`src/rtl/matrix_pkg.sv`:
```
// rtl/matrix_pkg.sv - shared matrix dimensions, loader state enum and dimension check
package matrix_pkg;

  localparam int MAT_DIM   = 5;
  localparam int MAT_ELEMS = 25;

  typedef enum logic [1:0] {
    ST_IDLE = 2'd0,
    ST_LOAD = 2'd1,
    ST_DONE = 2'd2
  } state_t;

  function automatic logic dims_ok(input logic [2:0] rows, input logic [2:0] cols);
    return (rows != 3'd0) && (cols != 3'd0) &&
           (rows <= 3'(MAT_DIM)) && (cols <= 3'(MAT_DIM));
  endfunction

endpackage

```
`src/rtl/matrix_index_counter.sv`:
```
// rtl/matrix_index_counter.sv - row-major row/col walker with last-element flag
module matrix_index_counter (
  input  logic       clk,
  input  logic       reset_n,
  input  logic       i_clr,
  input  logic       i_adv,
  input  logic [2:0] i_rows,
  input  logic [2:0] i_cols,
  output logic [2:0] o_row,
  output logic [2:0] o_col,
  output logic       o_last
);

  logic [2:0] r_row;
  logic [2:0] r_col;
  logic       w_col_wrap;

  assign w_col_wrap = (r_col == i_cols - 3'd1);

  always_ff @(posedge clk or negedge reset_n) begin
    if (!reset_n) begin
      r_row <= 3'd0;
      r_col <= 3'd0;
    end else if (i_clr) begin
      r_row <= 3'd0;
      r_col <= 3'd0;
    end else if (i_adv) begin
      if (w_col_wrap) begin
        r_col <= 3'd0;
        r_row <= r_row + 3'd1;
      end else begin
        r_col <= r_col + 3'd1;
      end
    end
  end

  assign o_row  = r_row;
  assign o_col  = r_col;
  assign o_last = (r_row == i_rows - 3'd1) && w_col_wrap;

endmodule

```
`src/rtl/matrix_loader.sv`:
```
// rtl/matrix_loader.sv - loads an r x c matrix (up to 5x5) row-major into flat storage; MATRIX_LOADER_VALUE_CHECK_EN enables element range checking
module matrix_loader
  import matrix_pkg::*;
#(
  parameter int DATA_WIDTH = 9,
  parameter int MAX_VAL    = 9
) (
  input  logic                            clk,
  input  logic                            reset_n,
  input  logic                            start,
  input  logic [2:0]                      dim_r,
  input  logic [2:0]                      dim_c,
  input  logic                            in_valid,
  input  logic [DATA_WIDTH-1:0]           in_data,
  output logic                            in_ready,
  input  logic                            clear,
  output logic [2:0]                      r_out,
  output logic [2:0]                      c_out,
  output logic [MAT_ELEMS*DATA_WIDTH-1:0] data_out,
  output logic                            mat_valid,
  output logic                            busy,
  output logic                            err
);

`ifdef MATRIX_LOADER_VALUE_CHECK_EN
  localparam logic VALUE_CHECK = 1'b1;
`else
  localparam logic VALUE_CHECK = 1'b0;
`endif

  localparam logic [DATA_WIDTH-1:0] MAX_VAL_W = DATA_WIDTH'(MAX_VAL);

  state_t                            r_state;
  logic [2:0]                        r_rows;
  logic [2:0]                        r_cols;
  logic [MAT_ELEMS*DATA_WIDTH-1:0]   r_data;
  logic                              r_err;

  logic       w_hs;
  logic       w_val_bad;
  logic       w_cnt_clr;
  logic [2:0] w_row;
  logic [2:0] w_col;
  logic       w_last;
  logic [4:0] w_idx;

  assign w_hs      = in_valid && (r_state == ST_LOAD);
  assign w_val_bad = VALUE_CHECK && (in_data > MAX_VAL_W);
  // Counters sit at zero outside LOAD, so a new load always begins at slot 0.
  assign w_cnt_clr = (r_state != ST_LOAD) || clear || (w_hs && w_val_bad);
  assign w_idx     = 5'(w_row) * 5'(MAT_DIM) + 5'(w_col);

  matrix_index_counter u_index (
    .clk     (clk),
    .reset_n (reset_n),
    .i_clr   (w_cnt_clr),
    .i_adv   (w_hs),
    .i_rows  (r_rows),
    .i_cols  (r_cols),
    .o_row   (w_row),
    .o_col   (w_col),
    .o_last  (w_last)
  );

  always_ff @(posedge clk or negedge reset_n) begin
    if (!reset_n) begin
      r_state <= ST_IDLE;
      r_rows  <= 3'd0;
      r_cols  <= 3'd0;
      r_data  <= '0;
      r_err   <= 1'b0;
    end else begin
      r_err <= 1'b0;
      case (r_state)
        ST_IDLE: begin
          if (start && !clear) begin
            if (dims_ok(dim_r, dim_c)) begin
              r_rows  <= dim_r;
              r_cols  <= dim_c;
              r_data  <= '0;
              r_state <= ST_LOAD;
            end else begin
              r_err <= 1'b1;
            end
          end
        end
        ST_LOAD: begin
          if (clear) begin
            r_rows  <= 3'd0;
            r_cols  <= 3'd0;
            r_data  <= '0;
            r_state <= ST_IDLE;
          end else if (w_hs) begin
            if (w_val_bad) begin
              r_err   <= 1'b1;
              r_rows  <= 3'd0;
              r_cols  <= 3'd0;
              r_data  <= '0;
              r_state <= ST_IDLE;
            end else begin
              r_data[int'(w_idx)*DATA_WIDTH +: DATA_WIDTH] <= in_data;
              if (w_last) r_state <= ST_DONE;
            end
          end
        end
        ST_DONE: begin
          if (clear) begin
            r_rows  <= 3'd0;
            r_cols  <= 3'd0;
            r_data  <= '0;
            r_state <= ST_IDLE;
          end
        end
        default: r_state <= ST_IDLE;
      endcase
    end
  end

  assign in_ready  = (r_state == ST_LOAD);
  assign busy      = (r_state == ST_LOAD);
  assign mat_valid = (r_state == ST_DONE);
  assign err       = r_err;
  assign r_out     = r_rows;
  assign c_out     = r_cols;
  assign data_out  = r_data;

endmodule

```
`config.mk`:
```
export PLATFORM = ihp-sg13g2
export DESIGN_NAME = matrix_loader
export DESIGN_NICKNAME = d
export VERILOG_FILES = /design/src/rtl/matrix_pkg.sv /design/src/rtl/matrix_index_counter.sv /design/src/rtl/matrix_loader.sv
export SDC_FILE = /design/constraint.sdc
export NUM_CORES = 1
export LEC_CHECK = 0
export ABC_CLOCK_PERIOD_IN_PS = 1850
export BUFFER_PORTS_ARGS = -buffer_cell sg13g2_buf_4
export CAP_MARGIN = 40
export CORE_ASPECT_RATIO = 2
export CORE_MARGIN = 24
export CORE_UTILIZATION = 54
export CTS_BUF_LIST = sg13g2_buf_16
export CTS_CLUSTER_SIZE = 6
export DETAILED_ROUTE_END_ITERATION = 10
export PLACE_DENSITY = 0.84
export RECOVER_POWER = 100
export SYNTH_ARGS = -nofsm -noshare
export SYNTH_HDL_FRONTEND = slang
export SYNTH_HIERARCHICAL = 1
export SYNTH_SLANG_ARGS = --single-unit
```
`constraint.sdc`:
```
create_clock -name clk -period 1.85 [get_ports clk]
set_input_delay 0.37 -clock clk [delete_from_list [all_inputs] [get_ports clk]]
set_output_delay 0.37 -clock clk [all_outputs]
set_load 0.01 [all_outputs]
```
* After elaboration in Yosys (flattened, before gate mapping)
Cells that the tools add are included.
** Cells by class
- Magnitude comparators :: 2
- Reduce and logical (&&, ||, !) cells :: 19
- Add/sub/neg operators :: 6
- Shift operators :: 2
- Equal/unequal tests :: 11
- Multiply operators :: 2
- Muxes and demuxes :: 30
** Operator list (number)
- $mux 225 :: 5
- $pmux 225 s3 :: 1
- $bwmux 225 :: 1
- $shift 9x33->225 const A :: 1
- $shiftx 9x33->225 :: 1
- $mux 3 :: 11
- $neg 9->33 :: 1
- $mux 2 :: 6
- $pmux 3 s2 :: 2
- $reduce_and 5->1 :: 2
- $mul 5x4->9 const B :: 1
- $reduce_bool 3->1 :: 3
- $add 3x1->3 const B :: 2
- $eq 3x3->1 :: 2
- $le 3x3->1 const B :: 2
- $logic_and 1x1->1 :: 6
- $ne 2x2->1 const B :: 3
- $ne 3x2->1 const B :: 2
- $pmux 2 s3 :: 1
- $sub 3x1->3 const B :: 2
- $add 5x3->5 :: 1
- $mul 3x3->5 const B :: 1
- $ne 2x1->1 const B :: 2
- $reduce_and 4->1 :: 1
- 9 further kinds :: 12
** Word-level totals
- Bits in registers :: 240
- Logic and storage cells :: 79

* Longest topological paths before layout
Gate-level depths: netlist of run 1.
- Depth in word-level cells :: 9
- Mapped depth :: 10

* Modules after synthesis
The synthesis of run 1 kept the hierarchy.
** Modules (own cells, without submodules)
- matrix_loader :: area each 18530.0 µm², instances 1, cells an instance 1019, sequential area each 11463.4 µm²
- matrix_index_counter :: area each 774.7 µm², instances 1, cells an instance 50, sequential area each 293.9 µm²

* Least setup slack after synthesis of run 1
OpenSTA, ideal clock, no wires.
- Path kind :: input port to flip-flop
- Start :: in dim_r[0]
- End :: reg r_data[189], in the netlist data_out[189]
- Path buffers :: 2
- Setup time :: 119 ps
- Stages :: 8
- Arrival time :: 1320 ps
- Slack :: 411 ps
- Path through :: or3_1 and3_2 a221oi_1 buf_4 or3_1 buf_2 nor2_1 a21o_1
** On the way
- Word-level cells in the longest chain between the ends :: 6
- Elaborated cells between the ends (all ways) :: 7
- Those cells by class :: order compare (1); eq/ne (1); reduce/logical (5)
** Ends and longest elaborated chain
- from (decl) :: RTL line matrix_loader.sv:11 : input logic [2:0] dim_r,
- branches (longest 2 deep; another with $le 3x3->1)
- $logic_and 1x1->1 (*) :: RTL line matrix_pkg.sv:14 : return (rows != 3'd0) && (cols != 3'd0) &&
- $logic_and 1x1->1 (*) :: RTL line matrix_pkg.sv:15 : (rows <= 3'(MAT_DIM)) && (cols <= 3'(MAT_DIM));
- $ne 2x2->1 (no source line) (*)
- $reduce_and 5->1 (no source line) (*)
- to (signal, indexed assignment) :: RTL line matrix_loader.sv:101 : r_data[int'(w_idx)*DATA_WIDTH +: DATA_WIDTH] <= in_data;
- to (decl) :: RTL line matrix_loader.sv:36 : logic [MAT_ELEMS*DATA_WIDTH-1:0] r_data;
Every way passes the cells marked *.
A chain may end at the register's enable or synchronous reset.

* Worst setup path after layout of run 1
- Start :: reg u_index.r_col[2], in the netlist u_index/o_col[2]
- End :: reg r_data[57], in the netlist data_out[57]
** On the way
- Word-level cells in the longest chain between the ends :: 8
- Elaborated cells between the ends (all ways) :: 9
- Those cells by class :: add/sub (2); mul (1); shift (2); mux (4)
** Ends and longest elaborated chain
- from (decl) :: RTL line matrix_index_counter.sv:15 : logic [2:0] r_col;
- from (signal assigned) :: RTL line matrix_index_counter.sv:32 : r_col <= r_col + 3'd1;
- $add 5x3->5 (*) :: RTL line matrix_loader.sv:51 : assign w_idx = 5'(w_row) * 5'(MAT_DIM) + 5'(w_col);
- $mul 5x4->9 (*) :: RTL line matrix_loader.sv:101
- $neg 9->33 (*) :: RTL line matrix_loader.sv:101
- $shiftx 9x33->225 / $shift 9x33->225 (equally long branches) :: RTL line matrix_loader.sv:101
- $bwmux 225 (*) :: RTL line matrix_loader.sv:101
- $mux 225 (*) :: RTL line matrix_loader.sv:93 : end else if (w_hs) begin
- $mux 225 (*) :: RTL line matrix_loader.sv:88 : if (clear) begin
- $pmux 225 s3 (*) :: RTL line matrix_loader.sv:74 : case (r_state)
Mark *: on every way between the ends. The rest lies on a longest branch, timed or not. The select of a mux whose other input is x is not followed.

==> results.md, run 1 <==
* Initial Utilization at 0.547
* Drt wl/cell at 35.7 um
* Pre-CTS setup slack at 0.0898 ns
* Proportion of synthesized area in mux cells at 0.0133
* PnR worst setup slack at 0.109 ns
* FF+latch count, synth at 240
* Simple-Gate Fraction of Synth Area at 0.179
* # H-tree levels at 3
* Compound-Gate Fraction of Synth Area at 0.147
* Worst Tran Pin Value at 0.321 ns
* First-pass GRT wire length at 76800 um
* Xor/xnor share of the synthesized area at 0.00526
* Fmax achieved at 575 MHz
* # setup viols final at 0
* Worst Hold Endpoint: r_state[1]$_DFFE_PN0P_
* Hold Crit Start: clear
* Core ar. at 35300 um2
* Chip Height at 315 um
* Ranking of synthesized cells by area: dfrbpq_1 (61%), o21ai_1 (11%), nand2_1 (8.0%)
* DRC Markers at 0
* Ports at 255
* Worst-path clk slew at 0.02 ns
* Max-fanout violation count at 0
* Startpoint Class: flop
* CTS tree: done
* Antenna violations before repair at 0
* Max-capacitance violation count at 0
* Flop2flop setup slack at 0.11 ns
* Most common flop cell mapped by yosys: dfrbpq_1
* DR iter-0 viols at 776
* Antenna Cells at 0
* Multi-input gate area at 6630 um2
* Yosys top cell area share at 0.609
* Pwr dens at 548 nW/um2
* RSZ-0062 raised after global routing: no
* CP endpoint kind: flop
* Leading cell type in the layout, fill and taps excluded: buf_1
* Total grt overflow at 0
* Gate Count Post-Synth at 1069
* Hold/Removal Path Class: input port to flop
* Hold Path Depth at 2
* Crit path kind: flop to flop
* Clock buffer depth at 3
* Synth unique cells at 36
* Die X at 182 um
* Root cell of the clock tree: buf_16
* Clock Skew at 0.00592 ns
* Worst path required time at 1.97 ns
* I/O Buffers at 254
* Area Growth Syn to Fin at 26.9%
* Full die area at 57300 um2
* CP arrival at 1.86 ns
* Seq/Total Area, Yosys at 0.609
* Routed Antenna Nets at 0
* RePlAce Congestion at 0.549
* Sequential Area at 11800 um2
* Most frequent cells in the layout: buf_1 (327), dfrbpq_1 (240), o21ai_1 (230)
* Final max-slew violation count at 0
* Total power draw at 0.0134 W
* Cell Area, Synth at 19300 um2
* Clock Latency Late Sink at 0.26 ns
* # clock sinks at 240
* Period utilization at 0.941
* Final hold viol count at 0
* Total number of vias at 9760
* CP Max Fanout at 8
* Status: finished clean
* Largest net degree at the start of global routing at 9
* GRT Resource Usage Total at 0.120
* Tap Cells at 0
* Largest family of logic cells by synthesized area: simple AND/OR/NAND/NOR gates
* Total Nets Final at 1487
* Final wirelength at 52300 um
* Min Tclk post-route at 1.74 ns
* Rel. slew slack at 0.872
* Yosys top cell by area: dfrbpq_1
* Setup tns final at 0 ns
* HPWL Detailed at 39100 um
* Num CTS Buffers at 49
* Maximum vdd drop at 15700 uV
* # rows at 70
* Synth Warn # at 4
* Capturing point of the worst reg2reg path: data_out[57]$_DFFE_PN0P_
* Share of cells above drive strength 1 at 0.0792
* Leakage at 858 nW
* R2r worst-path depth at 9
* Vias in the first global route at 9517
* Syn avg cell area at 18.1 um2
* TritonRoute pass-1 iters at 5
* Origin of the critical flop-to-flop path: u_index/o_col[2]$_DFFE_PN0P_
* Via/cell ratio at 6.66
* # fillers at 1572
* Post-Syn Nets at 1089
metrics by stage:
step	cells	instance area (um2)	utilization	hold slack, ns
floorplan	1069	19300	-	0.287
global placement	1415	23700	0.670	0.274
detailed placement	1415	23700	0.670	0.278
CTS	1464	25900	0.733	0.245
global route	1465	24500	0.694	0.245
finish	1465	24500	0.694	0.278
state kept, by name, indices dropped and copies added, names as in the netlist:
| signal | flops |
|---|---|
| r_out | 3 |
| err | 1 |
| c_out | 3 |
| u_index/o_row | 3 |
| r_state | 2 |
| data_out | 225 |
| u_index/o_col | 3 |
layer usage:
| layer | track usage | wire (um) | vias to the layer above |
|---|---|---|---|
| Metal3 | 0.166 | 21500 | 422 |
| Metal1 | - | - | 4590 |
| Metal2 | 0.329 | 27600 | 4740 |
| Metal4 | 0.00628 | 3210 | 8 |
| Metal5 | 0 | 30 | - |
report_power, final:
group          total, W  internal [W]  switching, W
combinational  0.000725      0.000253      0.000472
clock           0.00553       0.00385       0.00168
sequential      0.00718       0.00714     0.0000479
synthesized netlist by cell type, types with 4 or more instances:
| cell type | instances |
|---|---|
| a21o_1 | 33 |
| a21oi_1 | 12 |
| a22oi_1 | 14 |
| and2_1 | 13 |
| buf_1 | 36 |
| buf_2 | 30 |
| buf_4 | 9 |
| buf_8 | 6 |
| dfrbpq_1 | 240 |
| inv_1 | 17 |
| mux2_1 | 13 |
| nand2_1 | 213 |
| nand2_2 | 16 |
| nand2b_1 | 27 |
| nand3_1 | 22 |
| nand3b_1 | 6 |
| nand4_1 | 5 |
| nor2_1 | 50 |
| nor2b_1 | 19 |
| nor2b_2 | 5 |
| nor3_1 | 6 |
| o21ai_1 | 230 |
| or2_1 | 16 |
| or3_1 | 6 |
| xnor2_1 | 4 |
area by class of cell:
class	instances	share of cell area
Inverter	17	0.00378
Multi-Input combinational cell	731	0.271
Sequential cell	240	0.480
Clock buffer	49	0.0907
Timing Repair Buffer	428	0.155
cells by family (layout without fill, tap and decap cells):
family / count (synthesis) / count (layout)
flops: 240 / 240
xor+xnor: 7 / 7
buf+inv: 98 / 494
compound gates: 294 / 294
mux: 14 / 14
simple gates: 416 / 416
worst max-delay path by stage:
stage	start	cells past startpoint	to	slack, ns
finish	u_index/o_col[2]$_DFFE_PN0P_	9	data_out[57]$_DFFE_PN0P_	0.11
global route	r_state[0]$_DFFE_PN0P_	9	data_out[181]$_DFFE_PN0P_	0.008
CTS	r_state[0]$_DFFE_PN0P_	7	data_out[133]$_DFFE_PN0P_	0.07
detailed placement	dim_r[0]	10	data_out[187]$_DFFE_PN0P_	0.09
global placement	dim_r[0]	10	data_out[188]$_DFFE_PN0P_	0.11
floorplan	dim_r[0]	8	data_out[189]$_DFFE_PN0P_	0.41
worst max-delay path: stages, from the launching register on:
cell and delay (ns):
dfrbpq_1 0.29, buf_2 0.17, buf_1 0.17, nor2_1 0.08, a22oi_1 0.15, o21ai_1 0.14, o21ai_1 0.28, buf_1 0.19
nand2_1 0.08, o21ai_1 0.05
repair_timing:
action	in CTS	in global routing
hold buffers	0	0
gates resized for setup	0	3
setup buffers	0	1
setup endpoints to repair	0	5
Power figures use the tool's default switching activity.
==> run 2, diff against run 1 <==
PLACE_DENSITY = 0.82   (was 0.84)
==> results.md, run 2 (synthesis gave the netlist of run 1 again) <==
* Sequential Area at 11800 um2 (unchanged)
* Max-capacitance violation count at 0 (unchanged)
* Chip Height at 315 um (unchanged)
* Flop2flop setup slack at 0.12 ns (was 0.11 ns)
* Metal2 wire length at 26900 um (was 27600 um)
* Hold/Removal Path Class: input port to flop (unchanged)
* Origin of the critical flop-to-flop path: r_state[0]$_DFFE_PN0P_ (was u_index/o_col[2]$_DFFE_PN0P_)
* Startpoint Class: flop (unchanged)
* Maximum vdd drop at 10100 uV (was 15700 uV)
* Total power draw at 0.0134 W (about the same)
* Area Growth Syn to Fin at 26.3% (was 26.9%)
* Antenna Cells at 0 (unchanged)
* WHS at 0.275 ns (was 0.278 ns)
* Highest metal used: Metal5 (unchanged)
* Pwr dens at 550 nW/um2 (was 548 nW/um2)
* Max reg flops at 225 (unchanged)
* Total grt overflow at 0 (unchanged)
* Clock buffer depth at 3 (unchanged)
* I/O Buffers at 254 (unchanged)
* RePlAce Congestion at 0.564 (was 0.549)
* Die X at 182 um (unchanged)
* Comb pwr share at 0.052 (was 0.054)
* GRT Resource Usage Total at 0.117 (was 0.120)
* # rows at 70 (unchanged)
* Placed Cells at 1410 (was 1415)
* Period utilization at 0.936 (was 0.941)
* Total Nets Final at 1485 (was 1487)
* Final Non-Filler Cells at 1463 (was 1465)
* Cell Int Power at 0.0112 W (about the same)
* Num CTS Buffers at 49 (unchanged)
* Full die area at 57300 um2 (unchanged)
* Clock power share at 0.412 (was 0.411)
* P_sw at 0.00219 W (was 0.00220 W)
* Max-fanout violation count at 0 (unchanged)
* Min Tclk post-route at 1.73 ns (was 1.74 ns)
* Metal3 routed WL at 21300 um (was 21500 um)
* Total number of vias at 9603 (was 9760)
* Worst Tran Pin Value at 0.345 ns (was 0.321 ns)
* Capturing point of the worst reg2reg path: data_out[59]$_DFFE_PN0P_ (was data_out[57]$_DFFE_PN0P_)
* # H-tree levels at 3 (unchanged)
* Fmax achieved at 578 MHz (was 575 MHz)
* Most frequent cells in the layout: buf_1 (337), dfrbpq_1 (240), o21ai_1 (230) (was buf_1 (327), dfrbpq_1 (240), o21ai_1 (230))
* Final max-slew violation count at 0 (unchanged)
* TritonRoute pass-1 iters at 4 (was 5)
* Ports at 255 (unchanged)
* Rel. slew slack at 0.862 (was 0.872)
* Hold Path Depth at 2 (unchanged)
* Via/cell ratio at 6.56 (was 6.66)
* Share of power burned in registers at 0.535 (about the same)
* Worst-path clk slew at 0.02 ns (about the same)
* First-pass GRT wire length at 75300 um (was 76800 um)
* Multi-input gate area at 6620 um2 (was 6630 um2)
* DR iter-0 viols at 641 (was 776)
* Metal4 WL post-DR at 3020 um (was 3210 um)
* Share of cells above drive strength 1 at 0.0745 (was 0.0792)
* Post-layout util at 0.691 (was 0.694)
* Antenna violations before repair at 0 (unchanged)
* Clock Latency Late Sink at 0.26 ns (about the same)
* Crit path from: r_state[0]$_DFFE_PN0P_ (was u_index/o_col[2]$_DFFE_PN0P_)
* CP arrival at 1.84 ns (was 1.86 ns)
* R2r worst-path depth at 9 (unchanged)
* # fillers at 1598 (was 1572)
* Routed Antenna Nets at 0 (unchanged)
* Leading cell type in the layout, fill and taps excluded: buf_1 (unchanged)
* CP endpoint kind: flop (unchanged)
* Count of cells resized by post-cts repair at 0 (unchanged)
* Setup tns final at 0 ns (unchanged)
* DRC Markers at 0 (unchanged)
* # setup viols final at 0 (unchanged)
* Leakage at 859 nW (was 858 nW)
* Initial Utilization at 0.547 (unchanged)
* Worst path required time at 1.96 ns (was 1.97 ns)
* Final hold viol count at 0 (unchanged)
* Vias in the first global route at 9431 (was 9517)
* CTS tree: done (unchanged)
* Core ar. at 35300 um2 (unchanged)
* Worst Hold Endpoint: r_state[1]$_DFFE_PN0P_ (unchanged)
* Switching part of the total at 0.163 (was 0.164)
* HPWL Detailed at 39000 um (was 39100 um)
* Hold Crit Start: clear (unchanged)
* Largest net degree at the start of global routing at 9 (unchanged)
* CP Cell Sequence: nor2b_1, nor2b_2, inv_1, buf_2, buf_1, o21ai_1, buf_1, nand2_1, o21ai_1 (was buf_2, buf_1, nor2_1, a22oi_1, o21ai_1, o21ai_1, buf_1, nand2_1, o21ai_1)
* Critical-path top delay cell: dfrbpq_1 (unchanged)
* Tap Cells at 0 (unchanged)
* Final wirelength at 51200 um (was 52300 um)
* # clock sinks at 240 (unchanged)
* Crit path kind: flop to flop (unchanged)
* Status: finished clean (unchanged)
* CP Max Fanout at 8 (unchanged)
* Drt wl/cell at 35.0 um (was 35.7 um)
* Worst path max stage delay at 0.24 ns (was 0.29 ns)
* Root cell of the clock tree: buf_16 (unchanged)
* RSZ-0062 raised after global routing: no (unchanged)
* Clock Skew at 0.00799 ns (was 0.00592 ns)
==> run 2: worst max path at each step <==
| stage | endpoint | slack, ns | cells past startpoint |
|---|---|---|---|
| 3_5_place_dp | data_out[70]$_DFFE_PN0P_ | 0.06 | 9 |
| 6_report | data_out[59]$_DFFE_PN0P_ | 0.12 | 9 |
| 2_1_floorplan | data_out[189]$_DFFE_PN0P_ | 0.41 | 8 |
| 3_3_place_gp | data_out[188]$_DFFE_PN0P_ | 0.14 | 10 |
| 4_1_cts | data_out[59]$_DFFE_PN0P_ | 0.06 | 9 |
| 5_1_grt | data_out[206]$_DFFE_PN0P_ | 0.007 | 8 |
==> run 2: power groups by stage <==
stage | clock [W] | sequential, W | combinational [W]
after floorplan | 0 | 0.00724 | 0.000392
after global placement | 0 | 0.00723 | 0.000715
after detailed placement | 0 | 0.00724 | 0.000731
after CTS | 0.00554 | 0.00719 | 0.000739
after global routing | 0.00573 | 0.00719 | 0.000770
final | 0.00553 | 0.00718 | 0.000701
==> run 2: repair_timing <==
| action | 4_1_cts | 5_1_grt |
|---|---|---|
| setup buffers | 0 | 4 |
| hold buffers | 0 | 0 |
| setup endpoints to repair | 0 | 67 |
==> run 2: per-layer routing <==
layer	vias to the layer above	GRT usage
Metal4	2	0.00809
Metal3	386	0.164
Metal2	4619	0.314
Metal5	-	0.000122
Metal1	4596	-
==> run 2: critical path, delay by kind of cell, from the launching register on <==
family	cells	cell delay (ns)
AO/OA/AOI/OAI	2	0.20
AND/OR/NAND/NOR	3	0.51
flip-flops	1	0.24
buffers and inverters	4	0.64
==> run 2: final cells by class <==
type | count | area share
Sequential cell | 240 | 0.482
Multi-Input combinational cell | 731 | 0.272
Timing Repair Buffer | 426 | 0.152
Clock buffer | 49 | 0.0911
Inverter | 17 | 0.00379
==> run 2: stage by stage <==
stage | setup slack (ns) | instance area [um2]
floorplan | 0.411 | 19300
global placement | 0.143 | 23500
detailed placement | 0.0597 | 23500
CTS | 0.0599 | 25700
global route | 0.00702 | 24400
finish | 0.119 | 24400
==> run 3, diff against run 2 <==
CTS_CLUSTER_DIAMETER = 120   (was default)
GPL_TIMING_DRIVEN = 0   (was default)
==> results.md, run 3 (synthesis gave the netlist of run 1 again) <==
* Final max-slew violation count at 0 (unchanged)
* Antenna Cells at 0 (unchanged)
* Vias in the first global route at 9870 (was 9431)
* Clock Latency Late Sink at 0.26 ns (about the same)
* GRT Resource Usage Total at 0.129 (was 0.117)
* Startpoint Class: flop (unchanged)
* Multi-input gate area at 6680 um2 (was 6620 um2)
* Root cell of the clock tree: buf_16 (unchanged)
* Fmax achieved at 559 MHz (was 578 MHz)
* Antenna violations before repair at 0 (unchanged)
* Switching part of the total at 0.167 (was 0.163)
* CP endpoint kind: flop (unchanged)
* Leading cell type in the layout, fill and taps excluded: buf_1 (unchanged)
* Chip Height at 315 um (unchanged)
* Share of power burned in registers at 0.531 (was 0.535)
* # rows at 70 (unchanged)
* HPWL Detailed at 44300 um (was 39000 um)
* CP arrival at 1.93 ns (was 1.84 ns)
* Clock buffer depth at 3 (unchanged)
* # fillers at 1582 (was 1598)
* Tap Cells at 0 (unchanged)
* Hold/Removal Path Class: input port to flop (unchanged)
* Clock power share at 0.408 (was 0.412)
* CP Max Fanout at 8 (unchanged)
* Most frequent CP cell: buf_4
* Most frequent cells in the layout: buf_1 (319), dfrbpq_1 (234), o21ai_1 (230) (was buf_1 (337), dfrbpq_1 (240), o21ai_1 (230))
* Final wirelength at 56700 um (was 51200 um)
* DR iter-0 viols at 768 (was 641)
* Worst path max stage delay at 0.23 ns (was 0.24 ns)
* Via/cell ratio at 6.74 (was 6.56)
* # clock sinks at 240 (unchanged)
* Ports at 255 (unchanged)
* Comb pwr share at 0.061 (was 0.052)
* Critical-path top delay cell: dfrbpq_2 (was dfrbpq_1)
* Final hold viol count at 0 (unchanged)
* Num CTS Buffers at 49 (unchanged)
* # H-tree levels at 3 (unchanged)
* WHS at 0.239 ns (was 0.275 ns)
* RePlAce Congestion at 0.560 (was 0.564)
* Worst Tran Pin Value at 0.328 ns (was 0.345 ns)
* Status: finished clean (unchanged)
* CP Cell Sequence: buf_4, buf_4, buf_4, buf_2, buf_4, o21ai_1, a21oi_2, buf_2, or3_1, buf_1, buf_1, nor2_1, a21o_1 (was nor2b_1, nor2b_2, inv_1, buf_2, buf_1, o21ai_1, buf_1, nand2_1, o21ai_1)
* Min Tclk post-route at 1.79 ns (was 1.73 ns)
* Full die area at 57300 um2 (unchanged)
* Routed Antenna Nets at 0 (unchanged)
* R2r worst-path depth at 13 (was 9)
* Core ar. at 35300 um2 (unchanged)
* Worst-path clk slew at 0.02 ns (about the same)
* Total number of vias at 10.2k (was 9603)
* Sequential Area at 11800 um2 (about the same)
* DRC Markers at 0 (unchanged)
* Die X at 182 um (unchanged)
* # setup viols final at 0 (unchanged)
* Pwr dens at 538 nW/um2 (was 550 nW/um2)
* Share of cells above drive strength 1 at 0.139 (was 0.0745)
* Total grt overflow at 0 (unchanged)
* Largest net degree at the start of global routing at 9 (unchanged)
* Max-capacitance violation count at 0 (unchanged)
* I/O Buffers at 253 (was 254)
* Max-fanout violation count at 0 (unchanged)
* Initial Utilization at 0.547 (unchanged)
* Drt wl/cell at 37.4 um (was 35.0 um)
* Period utilization at 0.967 (was 0.936)
* Crit path kind: flop to flop (unchanged)
* Leakage at 825 nW (was 859 nW)
* Max reg flops at 225 (unchanged)
* First-pass GRT wire length at 81300 um (was 75300 um)
* Setup tns final at 0 ns (unchanged)
* Cell Int Power at 0.0113 W (was 0.0112 W)
* Area Growth Syn to Fin at 30.1% (was 26.3%)
* Total Nets Final at 1538 (was 1485)
* TritonRoute pass-1 iters at 5 (was 4)
* CTS tree: done (unchanged)
* Clock Skew at 0.00775 ns (was 0.00799 ns)
* Flop2flop setup slack at 0.06 ns (was 0.12 ns)
* Rel. slew slack at 0.869 (was 0.862)
* Hold Buf Count CTS at 0 (unchanged)
* Hold Path Depth at 2 (unchanged)
* Maximum vdd drop at 8570 uV (was 10100 uV)
* P_sw at 0.00225 W (was 0.00219 W)
* Worst path required time at 1.99 ns (was 1.96 ns)
## run 3: cell count changes in the layout (fill, tap and decap cells not counted), sizes merged
cell / change
dlygate4sd2: -10
buf: +63
## run 3: metal layers
metal	global-route usage	vias to the layer above	wire, um
Metal1	-	4705	-
Metal2	0.354	5024	29800
Metal3	0.174	483	22600
Metal4	0.0132	0	4290
Metal5	0	-	0
## run 3: what timing repair did
item | in CTS | in global routing
setup buffers | 5 | 10
pin swaps | 4 | 15
resized for setup | 45 | 45
setup endpoints to repair | 210 | 202
## run 3: final timing paths
check / from / to
max in group asynchronous: reset_n / data_out[172]$_DFFE_PN0P_
worst max register to register: u_index/o_col[2]$_DFFE_PN0P_ / data_out[155]$_DFFE_PN0P_
worst min register to register: data_out[43]$_DFFE_PN0P_ / data_out[43]$_DFFE_PN0P_
worst max-delay path: u_index/o_col[2]$_DFFE_PN0P_ / data_out[155]$_DFFE_PN0P_
worst min-delay path: clear / r_state[1]$_DFFE_PN0P_
min in group asynchronous: reset_n / u_index/o_col[2]$_DFFE_PN0P_
## run 3: layout make-up
cell class	count	share of cell area
multi-input combinational	731	0.266
timing repair buffer	398	0.141
sequential	240	0.468
buffer	81	0.0320
clock buffer	49	0.0885
inverter	17	0.00412
## run 3: power groups by stage
stage	combinational [W]	clock [W]	sequential, W
5_1_grt	0.000893	0.00570	0.00719
2_1_floorplan	0.000392	0	0.00724
3_5_place_dp	0.000835	0	0.00724
4_1_cts	0.000854	0.00552	0.00718
6_report	0.000823	0.00552	0.00718
3_3_place_gp	0.000731	0	0.00725
## run 3: critical path: cells and delay by family (launching register included)
family,cells,cell delay [ns]
compound gates,3,0.32
buf+inv,8,0.93
simple gates,2,0.16
flops,1,0.23
## run 3: through the flow
stage	total power (W)	setup slack (ns)	util	cell area, um2	instances
detailed placement	0.00807	-0.465	0.678	23900	1453
global route	0.0138	-0.00184	0.712	25100	1516
finish	0.0135	0.0609	0.712	25100	1516
floorplan	0.00763	0.411	-	19300	1069
CTS	0.0136	0.000286	0.744	26300	1506
global placement	0.00798	-0.282	0.651	23000	1322
